==> config.mk <==
export PLATFORM = ihp-sg13g2
export DESIGN_NAME = dbus_rdmux_sync
export DESIGN_NICKNAME = d
export VERILOG_FILES = /design/src/rtl/dbus_rdmux_sync_pkg.sv /design/src/rtl/dbus_rdmux_sync_onehot_enc.sv /design/src/rtl/dbus_rdmux_sync.sv
export SDC_FILE = /design/constraint.sdc
export NUM_CORES = 1
export LEC_CHECK = 0
export BUFFER_PORTS_ARGS = -buffer_cell sg13g2_buf_2
export CAP_MARGIN = 25
export CORE_ASPECT_RATIO = 1.75
export CORE_UTILIZATION = 45
export DETAILED_ROUTE_END_ITERATION = 10
export PLACE_DENSITY = 0.8
export SLEW_MARGIN = 40
export SYNTH_ARGS = -nofsm -noshare
export SYNTH_HDL_FRONTEND = slang
export SYNTH_SLANG_ARGS = --single-unit
==> constraint.sdc <==
create_clock -name i_clk -period 3.35 [get_ports i_clk]
set_input_delay 0.335 -clock i_clk [delete_from_list [all_inputs] [get_ports i_clk]]
set_output_delay 0.335 -clock i_clk [all_outputs]
set_load 0.02 [all_outputs]
==> src/rtl/dbus_rdmux_sync_pkg.sv <==
// Shared types and helpers for the peripheral read-data mux.
// Imported by the one-hot encoder and the mux top.
package dbus_pkg;

  localparam int DBUS_BW = 16;

  typedef enum logic [1:0] {
    S_IDLE = 2'd0,
    S_WAIT = 2'd1,
    S_CAPT = 2'd2,
    S_HOLD = 2'd3
  } state_t;

  function automatic int idx_w(input int n);
    return (n <= 2) ? 1 : $clog2(n);
  endfunction

endpackage

==> src/rtl/dbus_rdmux_sync_onehot_enc.sv <==
// Chip-select one-hot check and binary index encoder.
// Purely combinational; the index is only meaningful when o_onehot is set.
module dbus_onehot_enc
  import dbus_pkg::*;
#(
  parameter int NCH = 5,
  parameter int IW  = idx_w(NCH)
) (
  input  logic [NCH-1:0] i_cs,
  output logic           o_onehot,
  output logic [IW-1:0]  o_idx
);

  always_comb begin
    o_idx = '0;
    for (int i = 0; i < NCH; i++) begin
      if (i_cs[i]) o_idx = o_idx | IW'(i);
    end
  end

  assign o_onehot = (i_cs != '0) &&
                    ((i_cs & (i_cs - 1'b1)) == '0);

endmodule

==> src/rtl/dbus_rdmux_sync.sv <==
// Registered read-data mux with per-channel wait states,
// ready handshake, hold-until-cycle-end and multi-select error capture.
module dbus_rdmux_sync
  import dbus_pkg::*;
#(
  parameter int BW     = DBUS_BW,
  parameter int NCH    = 5,
  parameter int WAIT_W = 3,
  parameter logic [NCH*WAIT_W-1:0] WAIT_CYC = '0
) (
  input  logic              i_clk,
  input  logic              i_nreset,
  input  logic [NCH-1:0]    i_cs,
  input  logic              i_nrw,
  input  logic [NCH*BW-1:0] i_di,
  input  logic              i_err_clr,
  output logic [BW-1:0]     o_do,
  output logic              o_do_oe,
  output logic              o_rdy,
  output logic              o_err_multi
);

  localparam int IW = idx_w(NCH);

  state_t            r_state;
  logic [WAIT_W-1:0] r_cnt;
  logic [IW-1:0]     r_idx;
  logic [NCH-1:0]    r_cs;
  logic [BW-1:0]     r_do;
  logic              r_oe;
  logic              r_rdy;
  logic              r_err;

  logic              w_rd;
  logic              w_onehot;
  logic              w_multi;
  logic              w_abort;
  logic [IW-1:0]     w_idx;
  logic [WAIT_W-1:0] w_wait;
  logic [BW-1:0]     w_dsel;

  dbus_onehot_enc #(
    .NCH (NCH),
    .IW  (IW)
  ) u_enc (
    .i_cs     (i_cs),
    .o_onehot (w_onehot),
    .o_idx    (w_idx)
  );

  assign w_rd    = ~i_nrw & (|i_cs);
  assign w_multi = w_rd & ~w_onehot;
  assign w_abort = ~w_rd | (i_cs != r_cs);

  // wait count follows the live select, data follows the latched one
  always_comb begin
    w_wait = '0;
    w_dsel = '0;
    for (int i = 0; i < NCH; i++) begin
      if (w_idx == IW'(i))
        w_wait = WAIT_CYC[i*WAIT_W +: WAIT_W];
      if (r_idx == IW'(i))
        w_dsel = i_di[i*BW +: BW];
    end
  end

  always_ff @(posedge i_clk or negedge i_nreset) begin
    if (!i_nreset) begin
      r_err <= 1'b0;
    end else if (w_multi) begin
      r_err <= 1'b1;
    end else if (i_err_clr) begin
      r_err <= 1'b0;
    end
  end

  always_ff @(posedge i_clk or negedge i_nreset) begin
    if (!i_nreset) begin
      r_state <= S_IDLE;
      r_cnt   <= '0;
      r_idx   <= '0;
      r_cs    <= '0;
      r_do    <= '0;
      r_oe    <= 1'b0;
      r_rdy   <= 1'b0;
    end else if (w_multi) begin
      r_state <= S_IDLE;
      r_oe    <= 1'b0;
      r_rdy   <= 1'b0;
    end else begin
      unique case (r_state)
        S_IDLE: begin
          r_oe  <= 1'b0;
          r_rdy <= 1'b0;
          if (w_rd) begin
            r_idx   <= w_idx;
            r_cs    <= i_cs;
            r_cnt   <= w_wait;
            r_state <= (w_wait == '0) ? S_CAPT : S_WAIT;
          end
        end
        S_WAIT: begin
          if (w_abort) begin
            r_state <= S_IDLE;
          end else begin
            r_cnt <= r_cnt - 1'b1;
            if (r_cnt == WAIT_W'(1)) r_state <= S_CAPT;
          end
        end
        S_CAPT: begin
          if (w_abort) begin
            r_state <= S_IDLE;
          end else begin
            r_do    <= w_dsel;
            r_oe    <= 1'b1;
            r_rdy   <= 1'b1;
            r_state <= S_HOLD;
          end
        end
        S_HOLD: begin
          if (w_abort) begin
            r_oe    <= 1'b0;
            r_rdy   <= 1'b0;
            r_state <= S_IDLE;
          end
        end
        default: r_state <= S_IDLE;
      endcase
    end
  end

  assign o_do        = r_do;
  assign o_do_oe     = r_oe;
  assign o_rdy       = r_rdy;
  assign o_err_multi = r_err;

endmodule

==> flow_summary.yaml, run 1 <==
global_route:
  antenna_found_initial: 0
  grt-ovfl-total: 0
  grt_pass1_vias: 1932
  grt_max_degree: 9
  grt_pass1_wl_um: 14300
  grt_usage: 0.0836
floorplanning:
  initial_utilization: 0.471
  ios: 108
  core-area_um2: 8040
  taps: 0
  die_y_um: 156
  fp.dieW_um: 104
  dieArea_um2: 16300
  rows: 31
clock_network:
  htreeDepth: 3
  cts_tree: "done"
  clkSinkCount: 30
  cts_root_buffer: "buf_4"
  cts_inserted_buffers: 9
  cts.clk_slew.worst_paths_ns: 0.04
  postCtsSetupBuffers: 0
  cts_hold_buf: 0
  cts_resized: 0
  cts_buffer_depth: 2
  clock_latency_ns: 0.22
logic_synthesis:
  post-synth-top-area-cell: "dfrbpq_1"
  avgSynthCellArea_um2: 18.0
  yosysSeqAreaShare: 0.388
  synth.top_cells.by_count: "dfrbpq_1 (30), mux2_1 (28), nor2_1 (15)"
  syn_area_um2: 3790
  synth_nets: 300
  synth_cells: 211
  synth_flop_cell: "dfrbpq_1"
  synth_area_leaders: "dfrbpq_1 (39%), mux2_1 (13%), mux4_1 (8.0%)"
  yosys_warnings: 1
  synth.most_common_cell: "dfrbpq_1"
  synth_top_cell_area_share: 0.388
  yosysUniqueCellTypes: 27
  synth-seq-cells: 30
sta:
  fmax_ghz: 0.625
  relSlewSlack: 0.799
  maxSlewViolCount: 0
  setup_tns_ns: 0
  setup_violations: 0
  finalHoldViolCount: 0
  drv_fanout: 0
  hold_ws_ns: 0.258
  min_period_ns: 1.60
  period_share: 0.477
  rsz0062_at_grt: "false"
  tightestPinTransition_ns: 0.503
  worst_clock_skew_ns: 0.00516
  worst_slack_ns: 1.75
critical_path:
  cp.arrival_ns: 1.70
  path_cells: "buf_1, buf_1, nor3_1, a21o_1, mux2_1"
  worst_setup_path_end_kind: "flip-flop"
  ff2ff_setup_slack_ns: 1.75
  cp_num_buf_inv: 2
  critPathTopFamily: "simple AND/OR/NAND/NOR gates"
  r2r-end: "o_do[4]"
  worstPathRequired_ns: 3.45
  cpMaxStageDelayCell: "nor3_1"
  crit_path_frequent_cell: "buf_1"
  critPathMaxStageDelay_ns: 0.46
  critPathMaxFanout: 8
  cp-start-kind: "flip-flop"
  rr_startpoint: "r_idx[0]"
  r2r_cells: 5
  crit_type: "reg -> reg"
pwr:
  p_sw_frac: 0.244
  pwr-share-clk: 0.166
  ir_drop_mv: 1.75
  p_comb_frac: 0.324
  seqPwrFrac: 0.510
  power_density_nw_per_um2: 226
  internal-power_uw: 834
  cellLeakagePower_nw: 226
  p_switching_uw: 269
place:
  portBuffers: 107
  place_ws_ns: 1.58
  dp.cells: 321
  dp_hpwl_um: 8300
  gp_congestion: 0.472
run:
  max_cap_viol_count: 0
cells_and_area:
  fill_cells: 440
  area_delta_synth_final_pct: 28.6
  fin_nets: 421
  fin_util: 0.606
  stdcell_count: 332
  antenna_cells: 0
  drive_above_1_share: 0.386
worst_hold_path:
  holdPathStages: 2
  holdCritPathClass: "in -> reg"
  holdPathEnd: "o_err_multi"
  hold_start: "i_err_clr"
detailed_routing:
  drc: 0
  routedLengthmetal2_um: 5910
  drt-total-wl_um: 9640
  dr_wl_metal4_um: 379
  topRoutingLayerUsed: "Metal4"
  route.vias.total: 1994
  viasPerCell: 6.01
  dr.pass1.iters: 4
  ant_nets: 0
  drt_iter0_markers: 157
  metal3_wirelength_um: 3350
  wl_per_cell_um: 29.0
status:
  status: "complete, no violations"
logic make-up (layout without fill, tap and decap cells):
family | after synthesis | in the layout | share of synthesized area
AO/OA/AOI/OAI | 46 | 46 | 0.132
XOR/XNOR | 4 | 4 | 0.0153
buffers and inverters | 21 | 142 | 0.0488
flip-flops | 30 | 30 | 0.388
multiplexers | 44 | 44 | 0.257
AND/OR/NAND/NOR | 66 | 66 | 0.159
registers in the layout, summed over array words and instances (netlist names):
name and cells:
o_err_multi 1, o_rdy 1, o_do 16, r_idx 3
r_cs 4, r_state 2, r_cnt 3
area by class of cell:
type / count / area [um2] / area share
Inverter: 9 / 49.0 / 0.0100
Timing Repair Buffer: 122 / 1080 / 0.221
Clock inverter: 2 / 10.9 / 0.00223
Sequential cell: 30 / 1470 / 0.301
Multi-Input combinational cell: 160 / 2140 / 0.438
Clock buffer: 9 / 131 / 0.0268
how the worst max path moves through the flow:
| stage | startpoint | to | slack (ns) | depth (start not counted) |
|---|---|---|---|---|
| final | r_idx[0] | o_do[4] | 1.75 | 5 |
| after global routing | r_idx[0] | o_do[4] | 1.60 | 5 |
| after CTS | r_idx[0] | o_do[4] | 1.76 | 5 |
| after detailed placement | i_cs[1] | o_do[9] | 1.58 | 7 |
| after global placement | i_cs[1] | o_do[11] | 1.64 | 7 |
| after floorplan | i_cs[2] | o_do[0] | 1.68 | 7 |
through the flow:
step / cell area, um2 / total power [mW]
CTS: 4880 / 1.11
global placement: 4730 / 0.918
floorplan: 3790 / 0.826
finish: 4880 / 1.10
detailed placement: 4730 / 0.925
global route: 4880 / 1.16
cells in the final DEF, fill, tap and decap left out, types with 4 or more instances in the layout:
cell      Yosys  final
a21o_1       11     11
or2_1         4      4
buf_4         2      9
a221oi_1      5      5
mux2_1       28     28
buf_1         7     15
nand3_1       8      8
o21ai_1      14     14
a22oi_1       9      9
and2_1       11     11
dfrbpq_1     30     30
mux2_2        8      8
nor2_1       15     15
buf_2         1    107
a21oi_1       7      7
mux4_1        8      8
xor2_1        4      4
nand2_1      10     10
inv_1         9     11
nor3_1        4      4
per-layer routing:
metal   GRT usage  vias up
Metal5          0        -
Metal4          0        0
Metal3     0.0987       57
Metal2      0.257      885
Metal1          -     1052
power groups by stage:
stage | Sequential (mW) | Clock [mW] | Combinational [mW]
after floorplan | 0.561 | 0 | 0.265
after global placement | 0.568 | 0 | 0.350
after detailed placement | 0.569 | 0 | 0.356
after CTS | 0.564 | 0.186 | 0.359
after global routing | 0.569 | 0.202 | 0.388
final | 0.563 | 0.183 | 0.357
Power figures use the tool's default switching activity.
==> run 2, diff against run 1 <==
Clock period 3.35 ns to 1.6 ns, I/O delays scaled along.
==> run 2 against run 1 <==
Via count up 3.6%. Routed wire length rose by 2.1%. Highest routed layer unchanged. Cell count increased by 2.1%. Register-to-register slack got worse by 1.5 ns. Critical path depth rose by 1. Non-clock buffer count rose by 7. First-iteration DRC count shrank 14%. Clock power is 110% higher. Flip-flop and latch count stayed put. Power is 110% higher. Clock skew down 0.0016 ns. Clock-buffer cell count did not move.
==> flow_summary.yaml, run 2 (synthesized netlist as in run 1, its figures left out) <==
status:
  status: "complete, no violations"
global_route:
  grt_max_degree: 9
  grt_pass1_vias: 2048
  grt_pass1_wl_um: 14700
  antenna_found_initial: 0
  grt_usage: 0.0854
  grt-ovfl-total: 0
cells_and_area:
  fin_util: 0.613
  drive_above_1_share: 0.386
  stdcell_count: 339
  fin_nets: 428
  antenna_cells: 0
  area_delta_synth_final_pct: 30.1
  layout_commonest_cell: "buf_2"
  mostFrequentLayoutCells: "buf_2 (110), dfrbpq_1 (30), mux2_1 (28)"
  ff_latch_area_um2: 1470
  multi_input_area_um2: 2140
  fin_area_um2: 4930
  fill_cells: 433
  largest_reg_flops: 16
sta:
  rsz0062_at_grt: "false"
  period_share: 0.854
  worst_slack_ns: 0.233
  drv_fanout: 0
  finalHoldViolCount: 0
  min_period_ns: 1.37
  hold_ws_ns: 0.0857
  tightestPinTransition_ns: 0.364
  setup_violations: 0
  fmax_ghz: 0.732
  worst_clock_skew_ns: 0.00360
  relSlewSlack: 0.855
  maxSlewViolCount: 0
  setup_tns_ns: 0
worst_hold_path:
  holdCritPathClass: "in -> reg"
pwr:
  finalPower_mw: 2.33
  power_density_nw_per_um2: 473
  ir_drop_mv: 15.8
  cellLeakagePower_nw: 224
detailed_routing:
  drt-total-wl_um: 9840
  route.vias.total: 2066
  drc: 0
  viasPerCell: 6.09
  wl_per_cell_um: 29.0
  dr.pass1.iters: 4
  drt_iter0_markers: 135
  ant_nets: 0
floorplanning:
  initial_utilization: 0.471
  dieArea_um2: 16300
  fp.dieW_um: 104
  core-area_um2: 8040
  die_y_um: 156
  taps: 0
  ios: 108
  rows: 31
place:
  portBuffers: 107
  dp.cells: 328
  dp_hpwl_um: 8460
  gp_congestion: 0.483
  placed_area_um2: 4790
  place_ws_ns: 0.130
clock_network:
  clkSinkCount: 30
  cts_tree: "done"
  cts_resized: 0
  cts_inserted_buffers: 9
  htreeDepth: 3
  cts.clk_slew.worst_paths_ns: 0.04
  cts_buffer_depth: 2
  cts_hold_buf: 0
  postCtsSetupBuffers: 0
  cts_root_buffer: "buf_4"
  clock_latency_ns: 0.22
run:
  max_cap_viol_count: 0
critical_path:
  cp.arrival_ns: 1.47
  worst_setup_path_end_kind: "flip-flop"
  cp-start-kind: "flip-flop"
  crit_type: "reg -> reg"
  worstPathRequired_ns: 1.70
  critPathMaxFanout: 8
-- run 2: cell count changes in the layout (fill, tap and decap cells not counted), sizes merged --
cell  delta
buf      +7
-- run 2: where the power goes --
part	switching [mW]	internal, mW
clock	0.171	0.209
sequential	0.0461	1.12
combinational	0.353	0.429
-- run 2: worst max-delay path, stage by stage, from the launching register on --
cell	delay, ns
dfrbpq_1	0.19
xor2_1	0.12
nor4_2	0.24
nand2_2	0.10
nor4_2	0.14
buf_1	0.24
mux2_2	0.23
-- run 2: layout make-up --
class | count | area share
Clock inverter | 2 | 0.00221
Timing Repair Buffer | 129 | 0.230
Clock buffer | 9 | 0.0265
Multi-Input combinational cell | 160 | 0.433
Inverter | 9 | 0.00993
Sequential cell | 30 | 0.298
-- run 2: layer usage --
metal	part of all wire	global-route usage	wire length, um
Metal5	0	0	0
Metal2	0.59	0.255	5790
Metal4	0.053	0.00150	517
Metal3	0.36	0.105	3540
-- run 2: worst paths after layout --
kind	startpoint	endpoint	slack, ns	cells after the start
setup / recovery	r_cs[2]	o_do[9]	0.23	6
hold / removal	i_err_clr	o_err_multi	0.09	2
setup reg to reg	r_cs[2]	o_do[9]	0.23	6
hold reg to reg	o_err_multi	o_err_multi	0.29	2
max in group asynchronous	i_nreset	o_do[9]	1.16	2
min in group asynchronous	i_nreset	o_err_multi	0.15	1
==> run 3, diff against run 2 <==
Settings changed: CORE_UTILIZATION 45 to 40, PLACE_DENSITY 0.8 to 0.73.
==> run 3 against run 2 <==
Global-route usage is 0.52 points lower. Critical path depth stayed put. Sequential power hardly changed. Worst setup slack worse by 0.017 ns. Clock skew is 0.0011 ns higher. Utilization is 6.8 points lower. Flip-flop and latch count stayed put. Power is 0.57% higher. Maximum frequency is 1.2% lower. Clock-buffer cell count stayed put. Sequential share of layout area is 0.15 points lower. Largest power group unchanged.
==> flow_summary.yaml, run 3 (synthesized netlist as in run 1, its figures left out) <==
status:
  status: "complete, no violations"
clock_network:
  cts.clk_slew.worst_paths_ns: 0.04
  cts_tree: "done"
  cts_hold_buf: 0
  clock_latency_ns: 0.22
  cts_resized: 0
  cts_buffer_depth: 2
  clkSinkCount: 30
  cts_root_buffer: "buf_4"
  postCtsSetupBuffers: 0
  htreeDepth: 3
  cts_inserted_buffers: 9
cells_and_area:
  largest_reg_flops: 16
  area_delta_synth_final_pct: 30.8
  multi_input_area_um2: 2140
  drive_above_1_share: 0.382
  layout_commonest_cell: "buf_2"
  mostFrequentLayoutCells: "buf_2 (107), dfrbpq_1 (30), mux2_1 (28)"
  antenna_cells: 0
  ff_latch_area_um2: 1470
  stdcell_count: 340
  fin_nets: 429
  fill_cells: 537
critical_path:
  critPathMaxFanout: 8
  cp_num_buf_inv: 1
  cp.arrival_ns: 1.48
  cpMaxStageDelayCell: "buf_1"
  worstPathRequired_ns: 1.70
  cp-start-kind: "flip-flop"
  crit_path_frequent_cell: "nor4_2"
  crit_type: "reg -> reg"
  path_cells: "xor2_1, nor4_2, nand2_2, nor4_2, buf_1, mux2_2"
  critPathMaxStageDelay_ns: 0.26
  worst_setup_path_end_kind: "flip-flop"
  critPathTopFamily: "simple AND/OR/NAND/NOR gates"
pwr:
  ir_drop_mv: 4.40
  cellLeakagePower_nw: 285
  finalPower_mw: 2.35
  power_density_nw_per_um2: 473
sta:
  min_period_ns: 1.38
  finalHoldViolCount: 0
  worst_slack_ns: 0.216
  period_share: 0.865
  drv_fanout: 0
  worst_clock_skew_ns: 0.00474
  fmax_ghz: 0.723
  tightestPinTransition_ns: 0.333
  setup_violations: 0
  maxSlewViolCount: 0
  rsz0062_at_grt: "false"
  setup_tns_ns: 0
  relSlewSlack: 0.867
global_route:
  grt_pass1_vias: 2052
  grt_max_degree: 9
  grt-ovfl-total: 0
  antenna_found_initial: 0
  grt_usage: 0.0801
  grt_pass1_wl_um: 15200
place:
  gp_congestion: 0.564
  dp_hpwl_um: 8660
  place_ws_ns: 0.122
  portBuffers: 107
  dp.cells: 329
floorplanning:
  rows: 33
  fp.dieW_um: 109
  die_y_um: 164
  initial_utilization: 0.416
  dieArea_um2: 17800
  core-area_um2: 9100
  ios: 108
  taps: 0
detailed_routing:
  drt_iter0_markers: 151
  drt-total-wl_um: 10100
  wl_per_cell_um: 29.6
  drc: 0
  viasPerCell: 6.05
  dr.pass1.iters: 4
  dr_wl_metal4_um: 380
  routedLengthmetal2_um: 6100
  ant_nets: 0
  metal3_wirelength_um: 3580
  route.vias.total: 2057
worst_hold_path:
  holdCritPathClass: "in -> reg"
run:
  max_cap_viol_count: 0
==> run 3: cell count changes in the layout (fill, tap and decap cells not counted), sizes merged <==
cell  change
buf       +1
==> run 3: through the flow <==
stage | util | area, um2 | hold slack [ns]
after floorplan | - | 3790 | 0.241
after global placement | 0.529 | 4820 | 0.280
after detailed placement | 0.529 | 4820 | 0.286
after CTS | 0.545 | 4960 | 0.0741
after global routing | 0.545 | 4960 | 0.0719
final | 0.545 | 4960 | 0.0842
==> run 3: routing by layer <==
metal   track usage  vias up  part of all wire
Metal1            -     1070                 -
Metal2        0.243      927              0.61
Metal3       0.0992       60              0.36
Metal4            0        0             0.038
Metal5            0        -                 0
==> run 3: cell type report <==
| type | instances | share of cell area |
|---|---|---|
| multi-input combinational | 160 | 0.431 |
| clock inverter | 2 | 0.00220 |
| timing repair buffer | 130 | 0.234 |
| inverter | 9 | 0.00988 |
| clock buffer | 9 | 0.0264 |
| sequential | 30 | 0.296 |
==> run 3: worst register-to-register path, delay by kind of cell, from the launching register on <==
kind / cells / stage delay (ns)
multiplexers: 1 / 0.23
AND/OR/NAND/NOR: 3 / 0.47
buffers and inverters: 1 / 0.26
flip-flops: 1 / 0.19
XOR/XNOR: 1 / 0.12
==> run 3: report_power, final <==
| part | internal [mW] | switching, mW |
|---|---|---|
| Clock | 0.209 | 0.172 |
| Sequential | 1.12 | 0.0522 |
| Combinational | 0.440 | 0.348 |
| Total | 1.77 | 0.572 |
==> run 3: worst paths after layout <==
check / start / endpoint / slack, ns / depth (start not counted)
setup / recovery: r_cs[2] / o_do[8] / 0.22 / 6
hold / removal: i_err_clr / o_err_multi / 0.08 / 2
setup reg to reg: r_cs[2] / o_do[8] / 0.22 / 6
hold reg to reg: o_err_multi / o_err_multi / 0.29 / 2
max in group asynchronous: i_nreset / o_do[4] / 0.96 / 3
min in group asynchronous: i_nreset / r_cnt[1] / 0.15 / 1
